===== src/rtl/lcd_arb_pkg.sv =====
// Shared definitions for the two-port LCD command arbiter: FSM encodings,
// command layout and instruction codes.
package lcd_arb_pkg;

    localparam int CMD_W = 10;

    localparam logic [1:0] S_IDLE     = 2'd0;
    localparam logic [1:0] S_ISSUE    = 2'd1;
    localparam logic [1:0] S_WAITBUSY = 2'd2;
    localparam logic [1:0] S_WAITDONE = 2'd3;

    localparam logic [1:0] INST_CHAR_WRITE = 2'd0;

    typedef struct packed {
        logic [1:0] inst;
        logic [7:0] data;
    } lcd_cmd_t;

    function automatic logic [CMD_W-1:0] pack_cmd(input logic [1:0] inst, input logic [7:0] data);
        return {inst, data};
    endfunction

endpackage


===== src/rtl/lcd_arb_fifo.sv =====
// Per-port command FIFO; full/empty are registered so the port busy flag
// comes straight from a flop.
module lcd_arb_fifo
    import lcd_arb_pkg::*;
#(
    parameter int DEPTH = 4
) (
    input  logic             CLK,
    input  logic             RST,
    input  logic             push,
    input  logic             pop,
    input  logic [CMD_W-1:0] din,
    output logic             full,
    output logic             empty,
    output logic [CMD_W-1:0] head
);

    localparam int AW = $clog2(DEPTH);
    localparam logic [AW:0]   FULL_CNT = (AW + 1)'(DEPTH);
    localparam logic [AW:0]   CNT_ONE  = (AW + 1)'(1);
    localparam logic [AW:0]   CNT_ZERO = (AW + 1)'(0);
    localparam logic [AW-1:0] PTR_ONE  = AW'(1);
    localparam logic [AW-1:0] PTR_ZERO = AW'(0);

    logic [CMD_W-1:0] mem_r [DEPTH];
    logic [AW-1:0]    wr_ptr_r;
    logic [AW-1:0]    rd_ptr_r;
    logic [AW:0]      count_r;
    logic [AW:0]      count_next_s;
    logic             full_r;
    logic             empty_r;
    logic             push_ok_s;
    logic             pop_ok_s;

    // Accepted push/pop and next occupancy; a pop never frees room for a same-cycle push.
    always_comb begin
        push_ok_s    = push & ~full_r;
        pop_ok_s     = pop & ~empty_r;
        count_next_s = count_r;
        case ({push_ok_s, pop_ok_s})
            2'b10:   count_next_s = count_r + CNT_ONE;
            2'b01:   count_next_s = count_r - CNT_ONE;
            default: count_next_s = count_r;
        endcase
    end

    // Pointers, occupancy and registered status flags.
    always_ff @(posedge CLK) begin
        if (RST) begin
            wr_ptr_r <= PTR_ZERO;
            rd_ptr_r <= PTR_ZERO;
            count_r  <= CNT_ZERO;
            full_r   <= 1'b0;
            empty_r  <= 1'b1;
        end else begin
            if (push_ok_s) begin
                wr_ptr_r <= wr_ptr_r + PTR_ONE;
            end
            if (pop_ok_s) begin
                rd_ptr_r <= rd_ptr_r + PTR_ONE;
            end
            count_r <= count_next_s;
            full_r  <= (count_next_s == FULL_CNT);
            empty_r <= (count_next_s == CNT_ZERO);
        end
    end

    // Entry storage; contents need no reset because occupancy gates every read.
    always_ff @(posedge CLK) begin
        if (!RST && push_ok_s) begin
            mem_r[wr_ptr_r] <= din;
        end
    end

    assign head  = mem_r[rd_ptr_r];
    assign full  = full_r;
    assign empty = empty_r;

endmodule


===== src/rtl/lcd_arbiter.sv =====
// Two-port round-robin arbiter feeding a single LCD controller, with a
// handshake that tolerates a controller which never raises busy.
module lcd_arbiter
    import lcd_arb_pkg::*;
#(
    parameter int DEPTH     = 4,
    parameter int BUSY_WAIT = 4
) (
    input  logic       CLK,
    input  logic       RST,
    input  logic       A_EXEC,
    input  logic [1:0] A_INST,
    input  logic [7:0] A_CHAR,
    output logic       A_BUSY,
    input  logic       B_EXEC,
    input  logic [1:0] B_INST,
    input  logic [7:0] B_CHAR,
    output logic       B_BUSY,
    input  logic       LCD_BUSY,
    output logic       LCD_EXEC,
    output logic [1:0] LCD_INST,
    output logic [7:0] LCD_CHAR,
    output logic       GRANT,
    output logic [1:0] DROP
);

    localparam int WCW = (BUSY_WAIT > 1) ? $clog2(BUSY_WAIT) : 1;
    localparam logic [WCW-1:0] WAIT_LAST = WCW'(BUSY_WAIT - 1);
    localparam logic [WCW-1:0] WAIT_ONE  = WCW'(1);
    localparam logic [WCW-1:0] WAIT_ZERO = WCW'(0);

    logic             a_full_s, a_empty_s, a_pop_s;
    logic             b_full_s, b_empty_s, b_pop_s;
    logic [CMD_W-1:0] a_head_s, b_head_s;
    logic             start_s;
    logic             sel_b_s;
    lcd_cmd_t         sel_cmd_s;
    logic [1:0]       state_r, state_next_s;
    logic [WCW-1:0]   wait_cnt_r;
    logic             lcd_exec_r;
    lcd_cmd_t         lcd_cmd_r;
    logic             grant_r;
    logic [1:0]       drop_r;

    lcd_arb_fifo #(.DEPTH(DEPTH)) u_fifo_a (
        .CLK   (CLK),
        .RST   (RST),
        .push  (A_EXEC),
        .pop   (a_pop_s),
        .din   (pack_cmd(A_INST, A_CHAR)),
        .full  (a_full_s),
        .empty (a_empty_s),
        .head  (a_head_s)
    );

    lcd_arb_fifo #(.DEPTH(DEPTH)) u_fifo_b (
        .CLK   (CLK),
        .RST   (RST),
        .push  (B_EXEC),
        .pop   (b_pop_s),
        .din   (pack_cmd(B_INST, B_CHAR)),
        .full  (b_full_s),
        .empty (b_empty_s),
        .head  (b_head_s)
    );

    // Port selection: a lone non-empty port wins, a tie goes to the port not last granted.
    always_comb begin
        start_s = 1'b0;
        sel_b_s = 1'b0;
        if ((state_r == S_IDLE) && !LCD_BUSY && (!a_empty_s || !b_empty_s)) begin
            start_s = 1'b1;
            if (!a_empty_s && !b_empty_s) begin
                sel_b_s = ~grant_r;
            end else begin
                sel_b_s = a_empty_s;
            end
        end else begin
            start_s = 1'b0;
            sel_b_s = 1'b0;
        end
        a_pop_s   = start_s & ~sel_b_s;
        b_pop_s   = start_s & sel_b_s;
        sel_cmd_s = sel_b_s ? b_head_s : a_head_s;
    end

    // Issue handshake state transitions.
    always_comb begin
        state_next_s = state_r;
        case (state_r)
            S_IDLE: begin
                if (start_s) begin
                    state_next_s = S_ISSUE;
                end else begin
                    state_next_s = S_IDLE;
                end
            end
            S_ISSUE: state_next_s = S_WAITBUSY;
            S_WAITBUSY: begin
                if (LCD_BUSY) begin
                    state_next_s = S_WAITDONE;
                end else if (wait_cnt_r == WAIT_LAST) begin
                    state_next_s = S_IDLE;
                end else begin
                    state_next_s = S_WAITBUSY;
                end
            end
            S_WAITDONE: begin
                if (!LCD_BUSY) begin
                    state_next_s = S_IDLE;
                end else begin
                    state_next_s = S_WAITDONE;
                end
            end
            default: state_next_s = S_IDLE;
        endcase
    end

    // FSM, issue registers and drop pulses; the exec strobe is registered so it lines up with S_ISSUE.
    always_ff @(posedge CLK) begin
        if (RST) begin
            state_r    <= S_IDLE;
            wait_cnt_r <= WAIT_ZERO;
            lcd_exec_r <= 1'b0;
            lcd_cmd_r  <= '{inst: 2'd0, data: 8'd0};
            grant_r    <= 1'b1;
            drop_r     <= 2'b00;
        end else begin
            state_r    <= state_next_s;
            lcd_exec_r <= start_s;
            if (start_s) begin
                lcd_cmd_r <= sel_cmd_s;
                grant_r   <= sel_b_s;
            end
            wait_cnt_r <= (state_r == S_WAITBUSY) ? (wait_cnt_r + WAIT_ONE) : WAIT_ZERO;
            drop_r     <= {B_EXEC & b_full_s, A_EXEC & a_full_s};
        end
    end

    assign A_BUSY   = a_full_s;
    assign B_BUSY   = b_full_s;
    assign LCD_EXEC = lcd_exec_r;
    assign LCD_INST = lcd_cmd_r.inst;
    assign LCD_CHAR = lcd_cmd_r.data;
    assign GRANT    = grant_r;
    assign DROP     = drop_r;

endmodule

===== config.mk =====
export PLATFORM = asap7
export DESIGN_NAME = lcd_arbiter
export DESIGN_NICKNAME = d
export VERILOG_FILES = /design/src/rtl/lcd_arb_pkg.sv /design/src/rtl/lcd_arb_fifo.sv /design/src/rtl/lcd_arbiter.sv
export SDC_FILE = /design/constraint.sdc
export NUM_CORES = 1
export LEC_CHECK = 0
export BUFFER_PORTS_ARGS = -buffer_cell BUFx2_ASAP7_75t_R
export CORE_UTILIZATION = 47
export CORNER = TC
export CTS_CLUSTER_DIAMETER = 30
export CTS_CLUSTER_SIZE = 12
export DETAILED_ROUTE_END_ITERATION = 8
export GPL_TIMING_DRIVEN = 0
export PLACE_DENSITY = 0.72
export SETUP_SLACK_MARGIN = 20.0
export SLEW_MARGIN = 20
export SYNTH_ARGS = -nofsm -noshare
export SYNTH_HDL_FRONTEND = slang
export SYNTH_HIERARCHICAL = 1
export SYNTH_MINIMUM_KEEP_SIZE = 0
export SYNTH_SLANG_ARGS = --single-unit

===== constraint.sdc =====
# times in ps, capacitances in fF
create_clock -name CLK -period 860 [get_ports CLK]
set_input_delay 86 -clock CLK [delete_from_list [all_inputs] [get_ports CLK]]
set_output_delay 86 -clock CLK [all_outputs]
set_load 2 [all_outputs]

===== asap7_excerpts/config.mk =====
# Some lines of asap7/config.mk
# The design's config.mk overrides what is set with ?=.
export DONT_USE_CELLS          = *x1p*_ASAP7* *xp*_ASAP7*
export DONT_USE_CELLS          += SDF* ICG*
export IO_PLACER_H             ?= M4
export IO_PLACER_V             ?= M5
export PLACE_DENSITY ?= 0.60
export MIN_ROUTING_LAYER       ?= M2
export MIN_CLK_ROUTING_LAYER   ?= M4
export MAX_ROUTING_LAYER       ?= M7

===== asap7_excerpts/tech.lef =====
# Some lines of asap7/lef/asap7_tech_1x_201209.lef
LAYER M2
  TYPE ROUTING ;
  DIRECTION HORIZONTAL ;
  WIDTH 0.018 ;
  PITCH 0.045 0.036 ;
END M2
LAYER M3
  TYPE ROUTING ;
  DIRECTION VERTICAL ;
  PITCH 0.036 ;
  WIDTH 0.018 ;
END M3
LAYER M4
  TYPE ROUTING ;
  DIRECTION HORIZONTAL ;
  PITCH 0.048 ;
  WIDTH 0.024 ;
END M4
LAYER M5
  TYPE ROUTING ;
  DIRECTION VERTICAL ;
  PITCH 0.048 ;
  WIDTH 0.024 ;
END M5
LAYER M6
  TYPE ROUTING ;
  DIRECTION HORIZONTAL ;
  PITCH 0.064 ;
  WIDTH 0.032 ;
END M6
LAYER M7
  TYPE ROUTING ;
  DIRECTION VERTICAL ;
  PITCH 0.064 ;
  WIDTH 0.032 ;
  TYPE ROUTING ;
  DIRECTION VERTICAL ;
END M7
# Some lines of asap7/lef/asap7sc7p5t_28_R_1x_220121a.lef
SITE asap7sc7p5t
  CLASS CORE ;
  SIZE 0.054 BY 0.270 ;
END asap7sc7p5t

===== asap7_excerpts/setRC.tcl =====
# Some lines of asap7/setRC.tcl
# Resistance in kohm and capacitance in fF, per um of wire. Final timing uses extracted values instead.
set_layer_rc -layer M2 -resistance 4.62311E-02 -capacitance 1.84542E-01
set_layer_rc -layer M3 -resistance 3.63251E-02 -capacitance 1.53955E-01
set_layer_rc -layer M4 -resistance 2.03083E-02 -capacitance 1.89434E-01
set_layer_rc -layer M5 -resistance 1.93005E-02 -capacitance 1.71593E-01
set_layer_rc -layer M6 -resistance 1.18619E-02 -capacitance 1.76146E-01
set_layer_rc -layer M7 -resistance 1.25311E-02 -capacitance 1.47030E-01
set_wire_rc -signal -resistance 3.23151E-02 -capacitance 1.73323E-01
set_wire_rc -clock -resistance 5.13971E-02 -capacitance 1.44549E-01

===== asap7_excerpts/cells.lib =====
/* Excerpt of the cell library that the flow read, with its values unchanged. Cells: for some kinds
   of gate, the type with the most instances after synthesis (run 1). It also covers part of the
   worst setup path after layout (run 1). Delay tables are given for some arcs of that path. Where
   several tables fit an arc's edges, the slowest sets its delay; tables that set no delay on this
   path are left out. The other tables are samples, cut to their first index points. All files have
   the units and conditions of the first. Other cells, attributes and tables are omitted. */
/* asap7/lib/NLDM/asap7sc7p5t_INVBUF_RVT_TT_nldm_220122.lib.gz */
library (asap7sc7p5t_INVBUF_RVT_TT_nldm_211120) {
  delay_model : table_lookup;
  capacitive_load_unit (1,ff);
  leakage_power_unit : "1pW";
  time_unit : "1ps";
  voltage_unit : "1V";
  nom_temperature : 25;
  nom_voltage : 0.7;
  operating_conditions (PVT_0P7V_25C) {
    process : 1;
    temperature : 25;
    voltage : 0.7;
  }
  cell (INVx1_ASAP7_75t_R) {
    area : 0.04374;
    leakage_power () {
      value : 51.1588;
    }
    pin (Y) {
      direction : output;
      function : "!A";
    }
    pin (A) {
      direction : input;
      capacitance : 0.619928;
      rise_capacitance : 0.619928;
      fall_capacitance : 0.619647;
    }
  }
}
/* asap7/lib/NLDM/asap7sc7p5t_OA_RVT_TT_nldm_211120.lib.gz */
library (asap7sc7p5t_OA_RVT_TT_nldm_211120) {
  cell (OA21x2_ASAP7_75t_R) {
    area : 0.10206;
    leakage_power () {
      value : 177.822;
    }
    pin (Y) {
      direction : output;
      function : "(A1 * B) + (A2 * B)";
    }
    pin (A1) {
      direction : input;
      capacitance : 0.554684;
      rise_capacitance : 0.547145;
      fall_capacitance : 0.554684;
    }
    pin (A2) {
      direction : input;
      capacitance : 0.584891;
      rise_capacitance : 0.583924;
      fall_capacitance : 0.584891;
    }
    pin (B) {
      direction : input;
      capacitance : 0.572654;
      rise_capacitance : 0.572654;
      fall_capacitance : 0.565111;
    }
  }
}
/* asap7/lib/NLDM/asap7sc7p5t_SEQ_RVT_TT_nldm_220123.lib */
library (asap7sc7p5t_SEQ_RVT_TT_nldm_220123) {
  lu_table_template (delay_template_7x7) {
    variable_1 : input_net_transition;
    variable_2 : total_output_net_capacitance;
  }
  power_lut_template (passive_power_template_7x1) {
    variable_1 : input_transition_time;
  }
  cell (DFFHQNx1_ASAP7_75t_R) {
    area : 0.2916;
    leakage_power () {
      value : 229.737;
    }
    pin (QN) {
      direction : output;
      function : "IQN";
      timing () {
        related_pin : "CLK";
        timing_sense : non_unate;
        timing_type : rising_edge;
        cell_fall (delay_template_7x7) {
          index_1 ("5, 10, 20, 40, 80, 160, 320");
          index_2 ("0.72, 1.44, 2.88, 5.76, 11.52, 23.04, 46.08");
          values ( \
            "45.3965, 50.6291, 58.9449, 71.3712, 92.0028, 130.155, 205.035", \
            "47.1353, 52.3665, 60.6831, 73.1098, 93.7363, 131.906, 206.78", \
            "50.4067, 55.6394, 63.9543, 76.3841, 97.0178, 135.181, 210.049", \
            "56.0443, 61.2689, 69.5821, 82.014, 102.663, 140.816, 215.688", \
            "63.7522, 69.0054, 77.3232, 89.7627, 110.403, 148.556, 223.446", \
            "74.2208, 79.4393, 87.7537, 100.194, 120.85, 159.017, 233.905", \
            "88.24, 93.4425, 101.744, 114.199, 134.848, 173.039, 247.907" \
          );
        }
      }
    }
    pin (CLK) {
      direction : input;
      capacitance : 0.474736;
      rise_capacitance : 0.474467;
      fall_capacitance : 0.474736;
      internal_power () {
        when : "(!D * !QN)";
        fall_power (passive_power_template_7x1) {
          index_1 ("5, 10, 20");
          values ( \
            "0.573837, 0.570405, 0.564506" \
          );
        }
      }
    }
    pin (D) {
      direction : input;
      capacitance : 0.558822;
      rise_capacitance : 0.558822;
      fall_capacitance : 0.555706;
    }
    ff (IQN,IQNN) {
      clocked_on : "CLK";
      next_state : "!D";
    }
  }
}
/* asap7/lib/NLDM/asap7sc7p5t_SIMPLE_RVT_TT_nldm_211120.lib.gz */
library (asap7sc7p5t_SIMPLE_RVT_TT_nldm_211120) {
  lu_table_template (delay_template_7x7_x1) {
    variable_1 : input_net_transition;
    variable_2 : total_output_net_capacitance;
  }
  cell (AND2x4_ASAP7_75t_R) {
    area : 0.1458;
    pin (Y) {
      direction : output;
      function : "(A * B)";
      timing () {
        related_pin : "B";
        timing_sense : positive_unate;
        timing_type : combinational;
        cell_fall (delay_template_7x7_x1) {
          index_1 ("5, 10, 20, 40, 80, 160, 320");
          index_2 ("2.88, 5.76, 11.52, 23.04, 46.08, 92.16, 184.32");
          values ( \
            "18.3162, 21.3482, 26.6195, 36.3017, 55.1706, 92.8013, 167.824", \
            "19.9531, 23.0185, 28.2811, 37.9827, 56.8738, 94.4759, 169.524", \
            "23.5853, 26.6441, 31.7598, 41.4438, 60.4536, 98.0235, 173.079", \
            "29.9107, 33.0329, 38.357, 48.0821, 66.9339, 104.49, 179.53", \
            "38.7101, 42.114, 47.6299, 57.5061, 76.3985, 113.999, 188.973", \
            "51.1006, 54.7865, 60.7765, 70.838, 89.8479, 127.557, 202.445", \
            "68.4431, 72.7594, 79.2852, 89.8106, 108.917, 146.392, 221.453" \
          );
        }
      }
    }
    pin (A) {
      direction : input;
      capacitance : 1.02282;
      rise_capacitance : 1.02282;
      fall_capacitance : 1.00014;
    }
    pin (B) {
      direction : input;
      capacitance : 0.986417;
      rise_capacitance : 0.98545;
      fall_capacitance : 0.986417;
    }
  }
  cell (NAND2x1_ASAP7_75t_R) {
    area : 0.08748;
    leakage_power () {
      value : 91.2355;
    }
    pin (Y) {
      direction : output;
      function : "(!A) + (!B)";
    }
    pin (A) {
      direction : input;
      capacitance : 0.990183;
      rise_capacitance : 0.990183;
      fall_capacitance : 0.953971;
    }
    pin (B) {
      direction : input;
      capacitance : 0.990331;
      rise_capacitance : 0.988843;
      fall_capacitance : 0.990331;
    }
  }
  cell (XNOR2x2_ASAP7_75t_R) {
    area : 0.16038;
    pin (Y) {
      direction : output;
      function : "(A * B) + (!A * !B)";
      timing () {
        related_pin : "A";
        timing_sense : negative_unate;
        timing_type : combinational;
        when : "!B";
        cell_fall (delay_template_7x7_x1) {
          index_1 ("5, 10, 20, 40, 80, 160, 320");
          index_2 ("1.44, 2.88, 5.76, 11.52, 23.04, 46.08, 92.16");
          values ( \
            "33.7579, 37.3899, 43.3129, 53.5728, 72.7378, 110.312, 185.249", \
            "35.4331, 39.0641, 44.9863, 55.2455, 74.4097, 111.992, 186.924", \
            "38.5392, 42.1549, 48.0828, 58.3498, 77.499, 115.112, 190.009", \
            "43.2003, 46.8208, 52.7563, 63.0091, 82.1655, 119.729, 194.633", \
            "49.7252, 53.332, 59.2533, 69.5114, 88.6644, 126.248, 201.152", \
            "58.8622, 62.4794, 68.371, 78.6378, 97.7908, 135.354, 210.265", \
            "71.2935, 74.9309, 80.8722, 91.1712, 110.349, 147.915, 223.079" \
          );
        }
      }
    }
    pin (A) {
      direction : input;
      capacitance : 0.972655;
      rise_capacitance : 0.968393;
      fall_capacitance : 0.972655;
    }
    pin (B) {
      direction : input;
      capacitance : 0.940348;
      rise_capacitance : 0.940348;
      fall_capacitance : 0.83577;
    }
  }
}

## Use of the excerpt's cells after synthesis (run 1)

Cells by type:

| library cell | count | area of all instances (um^2) |
|---|---|---|
| DFFHQNx1 | 120 | 34.992 |
| NAND2x1 | 90 | 7.873 |
| INVx1 | 74 | 3.237 |
| OA21x2 | 68 | 6.940 |
| XNOR2x2 | 10 | 1.604 |
| AND2x4 | 1 | 0.146 |
| other types (26) | 275 | 27.177 |
| total | 638 | 81.969 |

## Cell delays on the worst setup path of the routed design (run 1)

With extracted wires. A load is pins plus wire; the timer also models wire resistance, so a delay can differ from the table's value at that load.

- Path kind: flip-flop to flip-flop
- Clock arrival at the launching flip-flop: 83.0 ps

Arc by arc:

| library cell | timing arc | transitions | input wire delay (ps) | input transition (ps) | output load (fF) | arc delay (ps) | arrival at the output (ps) |
|---|---|---|---|---|---|---|---|
| DFFHQNx1 | CLK -> QN | rise -> fall | 0.0 | 14.4 | 3.80 | 65.9 | 148.9 |
| AND2x4 | B -> Y | fall -> fall | 0.4 | 42.1 | 4.16 | 31.6 | 180.9 |
| AND2x2 | B -> Y | fall -> fall | 0.1 | 13.2 | 2.50 | 24.1 | 205.1 |
| OA211x2 | B -> Y | fall -> fall | 0.1 | 14.0 | 3.42 | 43.2 | 248.5 |
| NAND2x1 | B -> Y | fall -> rise | 0.2 | 22.6 | 4.39 | 29.5 | 278.2 |
| XNOR2x2 | A -> Y | rise -> fall | 0.4 | 51.0 | 1.64 | 45.4 | 324.0 |
| XNOR2x2 | B -> Y | fall -> rise | 0.2 | 13.3 | 0.55 | 28.7 | 352.9 |
| AND2x2 | B -> Y | rise -> rise | 0.0 | 9.0 | 0.70 | 18.9 | 371.8 |

- Data arrival time: 371.9 ps
- Data required time: 933.2 ps
- Slack: 561.4 ps

==> results of run 1 <==
==> sequential cells by signal, summed over array words and instances (netlist names), 2 cells and up, named ones only <==
| register | cells |
|---|---|
| DROP | 2 |
| LCD_CHAR | 8 |
| LCD_INST | 2 |
| state_r | 2 |
| u_fifo_a/count_r | 3 |
| u_fifo_a/mem_r | 40 |
| u_fifo_a/rd_ptr_r | 2 |
| u_fifo_a/wr_ptr_r | 2 |
| u_fifo_b/count_r | 3 |
| u_fifo_b/mem_r | 40 |
| u_fifo_b/rd_ptr_r | 2 |
| u_fifo_b/wr_ptr_r | 2 |
| wait_cnt_r | 2 |
==> power by group <==
part,switching [uW],internal [uW]
clock,70.7,139
combinational,49.7,76.7
sequential,31.3,231
==> metrics by stage <==
stage          hold WS [ps]  utilization  instance area [um2]  setup WS (ps)  total power, uW
3_3_place_gp          62.81       0.5135                87.68          521.9            390.9
4_1_cts               26.27       0.5493                93.79          560.7            601.5
3_5_place_dp          64.50       0.5135                87.68          517.7            393.5
5_1_grt               24.19       0.5493                93.79          551.6            615.4
6_report              29.07       0.5493                93.79          561.4            599.5
2_1_floorplan         61.51            -                81.97          557.6            375.6
==> kinds of logic after synthesis <==
| logic type | count (synthesis) | synth area share |
|---|---|---|
| AOI/OAI and AO/OA | 168 | 0.2079 |
| and+or+nand+nor | 228 | 0.2602 |
| DFF | 120 | 0.4269 |
| buffers and inverters | 111 | 0.08342 |
| xor gates and xnor gates | 11 | 0.02152 |
==> per-layer routing <==
metal / global-route usage / up-vias
M1: - / 2225
M2: 0.1764 / 2809
M3: 0.1524 / 253
M4: 0.02817 / 45
M5: 0.02699 / 0
M6: 0 / 0
M7: 0 / -
==> cells in the final DEF (no fill, tap or decap), drive strengths merged <==
| master | count |
|---|---|
| AO32 | 2 |
| BUF | 97 |
| AO21 | 65 |
| AO211 | 1 |
| AND2 | 23 |
| OR2 | 5 |
| NOR2 | 57 |
| XNOR2 | 10 |
| AO221 | 3 |
| OR5 | 6 |
| AND4 | 16 |
| AND3 | 14 |
| XOR2 | 1 |
| NAND2 | 90 |
| AO31 | 1 |
| INV | 86 |
| OA211 | 22 |
| DFFHQN | 120 |
| OR3 | 12 |
| OAI21 | 2 |
| AND5 | 5 |
| AOI21 | 4 |
| OA21 | 68 |
==> worst max-delay path, stage by stage (launching register included) <==
cell      delay [ps]
DFFHQNx1          66
AND2x4            32
AND2x2            24
OA211x2           43
NAND2x1           29
XNOR2x2           45
XNOR2x2           29
AND2x2            19
==> final timing paths <==
| kind | startpoint | endpoint | slack [ps] | cells past startpoint |
|---|---|---|---|---|
| setup / recovery | state_r[0]$_SDFF_PP0_ | u_fifo_a/count_r[0]$_SDFF_PP0_ | 561 | 7 |
| setup reg to reg | state_r[0]$_SDFF_PP0_ | u_fifo_a/count_r[0]$_SDFF_PP0_ | 561 | 7 |
| hold reg to reg | wait_cnt_r[0]$_SDFF_PP0_ | wait_cnt_r[0]$_SDFF_PP0_ | 65 | 1 |
| hold / removal | A_EXEC | DROP[0]$_SDFF_PP0_ | 29 | 2 |
==> final cells by class <==
class | count | area [um2] | area share
Buffer | 31 | 3.193 | 0.03404
Multi-Input combinational cell | 407 | 40.14 | 0.4279
Clock buffer | 26 | 5.642 | 0.06016
Sequential cell | 120 | 34.99 | 0.3731
Clock inverter | 6 | 0.4666 | 0.004974
Timing Repair Buffer | 40 | 2.916 | 0.03109
Inverter | 80 | 3.645 | 0.03886
Tap cell | 96 | 2.799 | 0.02985
==> results.md, run 1 <==
* Status: finished, final reports clean
* Largest net degree at the start of global routing at 17
* FILL cells at 866
* Leading area contributor after synthesis: DFFHQNx1
* Syn avg cell area at 0.1285 um2
* Cts bufs inserted at 17
* Finished Layout Cells at 806
* Period utilisation layout at 0.3473
* Number of global-route vias before repair at 5214
* WL per Instance at 1.748 um
* I/O pins at 41
* DR vias at 5332
* Initial DRC Count at 117
* Critical path required time at 933 ps
* Area growth syn-to-layout at 14.43%
* Syn Inst Count at 638
* Synth area leaders: DFFHQNx1 43%, NAND2x1 9.6%, OA21x2 8.5%
* Power density cells at 6392 nW/um2
* Vias per inst at 6.615
* Leakage at 0.08599 uW
* Die width at 15.21 um
* Routed WL at 1409 um
* Placed insts at 774
* I/O Buffers at 40
* Gr usage total at 0.07839
* CP arrival at 372 ps
* WL M2 at 568 um
* Layout cell share with drive strength beyond 1 at 0.3577
* DRT antenna net count at 0
* CTS sink count at 120
* Synth top cells by count: 120 x DFFHQNx1, 90 x NAND2x1, 74 x INVx1
* Endpoints failing hold at 0
* Min Tclk post-route at 298.6 ps
* Top FF cell, synth: DFFHQNx1
* Synthesized net count at 663
* #FFs+latches synth at 120
* M3 WL at 680 um
* RSZ-0062 raised after global routing: false
* YS warnings at 34
* Worst-path maximum fanout at 5
* Ant diodes at 0
* Row cnt at 48
* Die Y at 15.21 um
* Worst hold path class: input pin to flip-flop
* Number of setup buffers added after CTS at 0
* Worst-Skew Late Latency at 83 ps
* Post-Syn Area at 81.97 um2
* Starting density of the core at 0.4800
* Most common cell in the synthesized netlist: DFFHQNx1
* CTS tree: built
* Yosys top cell area share at 0.4269
* Clk pin slew, worst setup/hold paths at 14 ps
* Residual DRC at 0
* Kind of critical path: flip-flop to flip-flop
* Setup crit end kind: flip-flop
* M4 wire length at 110 um
* Total gr overflow at 0
* Post-synthesis sequential area ratio at 0.4269
* Highest metal used: M5
* # H-tree levels at 4
* Yosys cell types at 32
* Pins Over Slew Limit at 0
* Rel. slew slack at 0.7691
* Post-CTS sizing at 0
* CTS Buffer Depth at 2
* Clock Skew at 5.053 ps
* Final net count at 722
* Core ar. at 170.8 um2
* Clock Root Buffer: BUFx4
* Drt first pass iters at 4
* Final setup viols at 0
* Hpwl dp at 1046 um
* Worst Tran Pin Value at 73.89 ps
* CTS Hold Bufs at 0
* DIE AREA at 231.2 um2
* First-pass GRT wire length at 2335 um
* FFs w/ async S/R, synth at 0
* VDD IR max at 2070 uV
* Max-Cap Viols at 0
* Startpoint Class: flip-flop
* Fmax at 3.348 GHz
* Setup_tns at 0 ps
* GPL Wtd Cong at 0.5562
Power figures use the tool's default switching activity.
==> run 2: changes to the inputs <==
- clock period: 860 -> 290 ps (I/O delays scaled with it)
==> run 2 against run 1 <==
- worst setup slack got worse by 540 ps
- non-clock buffer count increased by 55
- count of clock-buffer cells in the layout increased by 3
- global-route usage increased by 0.41 points
- combinational power increased to 3.1 times the previous value
- total power increased to 2.9 times the previous value
- critical path depth unchanged
- die area unchanged
- final area increased by 4.0%
- via count increased by 5.6%
- first-iteration DRC count increased by 2.6%
- utilization increased by 2.2 points
- critical path type unchanged
- critical endpoint unchanged
==> results.md, run 2 (synthesis gave the netlist of run 1 again) <==
* Status: finished, final reports clean
* Routed WL at 1485 um (+5.4%)
* Worst path cell trace: AND2x4, AND2x4, OA211x2, NAND2x2, XNOR2x2, XNOR2x2, AND2x2
* CTS Buffer Depth at 2 (unchanged)
* Register area at 35.01 um2 (about the same)
* Worst-Skew Late Latency at 85 ps (+2 ps)
* GPL Wtd Cong at 0.5612 (+0.90%)
* Cts bufs inserted at 17 (unchanged)
* Kind of critical path: flip-flop to flip-flop
* Initial DRC Count at 120 (+2.6%)
* Fin Hold WS at 5.249 ps (-23.82 ps)
* DIE AREA at 231.2 um2 (unchanged)
* Vias per inst at 6.542 (-1.1%)
* Area growth syn-to-layout at 19.00%
* First-pass GRT wire length at 2445 um (+4.7%)
* Total gr overflow at 0 (unchanged)
* Final setup viols at 0 (unchanged)
* Clk pin slew, worst setup/hold paths at 14 ps (about the same)
* Fmax at 3.680 GHz (+9.9%)
* Number of global-route vias before repair at 5533 (+6.1%)
* Critical path required time at 361 ps (-573 ps)
* Design Power at 1742 uW (+190%)
* DR vias at 5633 (+5.6%)
* I/O pins at 41 (unchanged)
* Pins Over Slew Limit at 0 (unchanged)
* Die width at 15.21 um (unchanged)
* Most frequent cells in the layout: 119 x DFFHQNx1, 102 x BUFx2, 88 x NAND2x1, 73 x INVx1, 68 x OA21x2
* Slowest CP cell: DFFHQNx1
* Layout cell share with drive strength beyond 1 at 0.4105 (+0.05271)
* Placed insts at 774 (unchanged)
* Endpoints failing hold at 0 (unchanged)
* Gr usage total at 0.08247 (+0.004078)
* Final net count at 777 (+7.6%)
* CP arrival at 342 ps (-29 ps)
* DRT antenna net count at 0 (unchanged)
* Starting density of the core at 0.4800 (unchanged)
* Worst-path maximum fanout at 4 (-1)
* Setup slack at placement at -4.277 ps (-522.0 ps)
* FILL cells at 845 (-2.4%)
* I/O Buffers at 40 (unchanged)
* Multi-input gate area at 40.33 um2 (+0.47%)
* CTS tree: built
* Max-Cap Viols at 0 (unchanged)
* Die Y at 15.21 um (unchanged)
* Slowest stage delay, CP at 55 ps (-11 ps)
* Power density cells at 17860 nW/um2 (+180%)
* Commonest non-fill, non-tap cell in the layout: DFFHQNx1
* Min Tclk post-route at 271.7 ps (-26.94 ps)
* Setup crit end kind: flip-flop
* VDD IR max at 4747 uV (+130%)
* RSZ-0062 raised after global routing: true
* Core ar. at 170.8 um2 (unchanged)
* Residual DRC at 0 (unchanged)
* WL per Instance at 1.725 um (-1.3%)
* Clock Root Buffer: BUFx4
* Ant diodes at 0 (unchanged)
* CTS sink count at 120 (unchanged)
* Worst Tran Pin Value at 76.49 ps (+2.596 ps)
* Largest net degree at the start of global routing at 17 (unchanged)
* Finished Layout Cells at 861 (+6.8%)
* Period utilisation layout at 0.9369 (+0.5897)
* Leakage at 0.08960 uW (+4.2%)
* Setup WS post-layout at 18.29 ps (-543.1 ps)
* # H-tree levels at 4 (unchanged)
* Drt first pass iters at 4 (unchanged)
* Hpwl dp at 1058 um (+1.1%)
* Clock Skew at 7.341 ps (+2.288 ps)
* Row cnt at 48 (unchanged)
* Rel. slew slack at 0.7610 (-0.008113)
* Startpoint Class: flip-flop
* Worst hold path class: input pin to flip-flop
-- run 2: timing repair --
action | in CTS | in global routing
endpoints found under the setup margin | 13 | 6
setup buffers | 6 | 1
endpoints found under the hold margin | 92 | 1
pin swaps | 1 | 3
resized for setup | 1 | 1
hold buffers | 47 | 1
-- run 2: worst paths after layout --
path	cells past startpoint	startpoint	slack, ps	end
worst min-delay path	4	B_EXEC	5	DROP[1]$_SDFF_PP0_
worst max register to register	7	state_r[1]$_SDFF_PP0_	18	u_fifo_a/count_r[0]$_SDFF_PP0_
worst max-delay path	7	state_r[1]$_SDFF_PP0_	18	u_fifo_a/count_r[0]$_SDFF_PP0_
worst min register to register	1	wait_cnt_r[0]$_SDFF_PP0_	66	wait_cnt_r[0]$_SDFF_PP0_
-- run 2: layout make-up --
type                    instances  area share
multi-input cells             407      0.4135
flip-flops and latches        120      0.3589
repair buffers                 95     0.07205
clock buffers                  29     0.05441
inverters                      80     0.03752
plain buffers                  31     0.03274
well taps                      96     0.02870
clock inverters                 3    0.002242
-- run 2: layer usage --
layer	vias up	wire [um]	global-route usage
M5	0	37	0.02395
M4	36	114	0.02851
M1	2335	-	-
M2	3033	587	0.1797
M3	229	747	0.1693
M7	-	0	0
M6	0	0	0
-- run 2: critical path: cells and delay by family, from the launching register on --
kind	cells	cell delay, ps
AO/OA/AOI/OAI	1	44
XOR/XNOR	2	70
flip-flops	1	55
AND/OR/NAND/NOR	4	87
-- run 2: through the flow --
stage | utilization | area, um2 | TNS, ps
after global routing | 0.5712 | 97.54 | 0
after floorplan | - | 82.16 | 0
final | 0.5712 | 97.54 | 0
after detailed placement | 0.5146 | 87.87 | -4.277
after CTS | 0.5702 | 97.37 | 0
after global placement | 0.5146 | 87.87 | 0
-- run 2: report_power, final --
group / switching [uW] / internal (uW) / total, uW
clock: 198 / 371 / 569
sequential: 91.6 / 687 / 779
combinational: 155 / 240 / 395
total: 444 / 1300 / 1740
==> run 3: changes to the inputs <==
- CORE_UTILIZATION: 47 -> 55
- PLACE_DENSITY: 0.72 -> 0.81
==> run 3 against run 2 <==
- critical path type unchanged
- count of clock-buffer cells in the layout decreased by 2
- non-clock buffer count decreased by 1
- die area decreased by 13%
- hold slack improved by 0.90 ps
- total power decreased by 2.9%
- combinational power about the same
- flip-flop and latch count unchanged
- cell count decreased by 1.0%
- final area decreased by 0.82%
- first-iteration DRC count decreased by 64%
- clock power decreased by 9.0%
- worst setup slack improved by 1.7 ps
==> results.md, run 3 (synthesis gave the netlist of run 1 again) <==
* Max-Cap Viols at 0 (unchanged)
* WL M2 at 550 um (-6.3%)
* Clock Root Buffer: BUFx4
* RSZ-0062 raised after global routing: true
* Critical path required time at 360 ps (about the same)
* M4 wire length at 118 um (+3.5%)
* Hpwl dp at 1033 um (-2.4%)
* Period utilisation layout at 0.9309 (-0.005979)
* Row cnt at 44 (-8.3%)
* CP arrival at 339 ps (-3 ps)
* Setup crit end kind: flip-flop
* CTS tree: built
* Die width at 14.21 um (-6.6%)
* Worst-path maximum fanout at 4 (unchanged)
* Residual DRC at 0 (unchanged)
* Commonest non-fill, non-tap cell in the layout: DFFHQNx1
* Fin util at 0.6702 (+0.09899)
* Rel. slew slack at 0.7604 (about the same)
* Gr usage total at 0.09527 (+0.01281)
* Total gr overflow at 0 (unchanged)
* Design Power at 1692 uW (-2.9%)
* CTS sink count at 120 (unchanged)
* Vias per inst at 6.630 (+1.3%)
* Cts bufs inserted at 17 (unchanged)
* Worst hold path class: input pin to flip-flop
* Worst Tran Pin Value at 76.68 ps (+0.1895 ps)
* Ant diodes at 0 (unchanged)
* Final net count at 776 (-0.13%)
* GPL Wtd Cong at 0.5548 (-1.1%)
* Min Tclk post-route at 270.0 ps (-1.734 ps)
* Core ar. at 144.3 um2 (-15%)
* Starting density of the core at 0.5679 (+0.08786)
* Layout cell share with drive strength beyond 1 at 0.4097 (-0.0007717)
* # H-tree levels at 4 (unchanged)
* Finished Layout Cells at 852 (-1.0%)
* Worst-Skew Late Latency at 84 ps (about the same)
* Die Y at 14.21 um (-6.6%)
* Routed WL at 1451 um (-2.3%)
* WL per Instance at 1.703 um (-1.3%)
* Endpoints failing hold at 0 (unchanged)
* Startpoint Class: flip-flop
* Clock Skew at 6.235 ps (-1.107 ps)
* DRT antenna net count at 0 (unchanged)
* Placed insts at 766 (-1.0%)
* Final setup viols at 0 (unchanged)
* I/O Buffers at 40 (unchanged)
* Area growth syn-to-layout at 18.02%
* Power density cells at 17490 nW/um2 (-2.1%)
* Initial DRC Count at 43 (-64%)
* CTS Buffer Depth at 2 (unchanged)
* Fmax at 3.704 GHz (+0.64%)
* M3 WL at 740 um (-0.94%)
* I/O pins at 41 (unchanged)
* Clk pin slew, worst setup/hold paths at 14 ps (about the same)
* DIE AREA at 201.8 um2 (-13%)
* Kind of critical path: flip-flop to flip-flop
* Drt first pass iters at 3 (-1)
* Leakage at 0.08867 uW (-1.0%)
* Pins Over Slew Limit at 0 (unchanged)
* Status: finished, final reports clean
* VDD IR max at 4616 uV (-2.8%)
* Most frequent cells in the layout: 119 x DFFHQNx1, 101 x BUFx2, 88 x NAND2x1, 73 x INVx1, 68 x OA21x2
* First-pass GRT wire length at 2444 um (about the same)
* Largest net degree at the start of global routing at 17 (unchanged)
* Number of global-route vias before repair at 5570 (+0.67%)
* DR vias at 5649 (+0.28%)
==> run 3: changes by cell type in the layout (fill, tap and decap cells not counted), sizes merged <==
cell / change
INV: +2
BUF: -3
==> run 3: final cells by class <==
class,count,area [um2]
tap,88,2.566
multi-input combinational,407,40.33
buffer,31,3.193
clock inverter,5,0.3645
sequential,120,35.01
fill,711,47.60
inverter,80,3.660
timing repair buffer,94,6.955
clock buffer,27,4.666
==> run 3: power breakdown <==
group	switching, uW	internal [uW]	total, uW
Clock	194	325	518
Sequential	91.9	687	779
Combinational	155	240	395
Total	440	1250	1690
==> run 3: final timing paths <==
check	from	endpoint	slack [ps]	cells after the start
max	state_r[1]$_SDFF_PP0_	u_fifo_a/count_r[0]$_SDFF_PP0_	20	7
min	LCD_BUSY	state_r[1]$_SDFF_PP0_	6	3
max reg2reg	state_r[1]$_SDFF_PP0_	u_fifo_a/count_r[0]$_SDFF_PP0_	20	7
min reg2reg	u_fifo_a/mem_r[3][7]$_DFFE_PP_	u_fifo_a/mem_r[3][7]$_DFFE_PP_	66	2
==> run 3: worst max-delay path: stages (launching register included) <==
cell      delay [ps]
DFFHQNx1          56
AND2x4            27
AND2x4            19
OA211x2           44
NAND2x2           22
XNOR2x2           40
XNOR2x2           29
AND2x2            19
==> run 3: timing repair <==
action	in CTS	in global routing
setup buffers	6	1
endpoints found under the setup margin	13	6
cloned	0	0
hold buffers	47	0
endpoints found under the hold margin	92	0
resized for setup	2	0
pin swaps	1	3
==> run 3: metal layers <==
| layer | global-route usage | vias to the layer above | share of wire |
|---|---|---|---|
| M7 | 0 | - | 0 |
| M6 | 0 | 0 | 0 |
| M5 | 0.03284 | 0 | 0.030 |
| M4 | 0.02907 | 49 | 0.081 |
| M3 | 0.1975 | 280 | 0.51 |
| M2 | 0.2032 | 2987 | 0.38 |
| M1 | - | 2333 | - |
==> run 3: through the flow <==
| step | area, um2 | worst slack [ps] | TNS, ps | hold slack (ps) |
|---|---|---|---|---|
| after floorplan | 82.16 | 8.971 | 0 | 31.57 |
| after global placement | 87.64 | 0.6500 | 0 | 59.52 |
| final | 96.74 | 20.03 | 0 | 6.151 |
| after CTS | 96.65 | 18.43 | 0 | 2.337 |
| after detailed placement | 87.64 | -2.891 | -2.891 | 59.41 |
| after global routing | 96.74 | 15.45 | 0 | 3.387 |
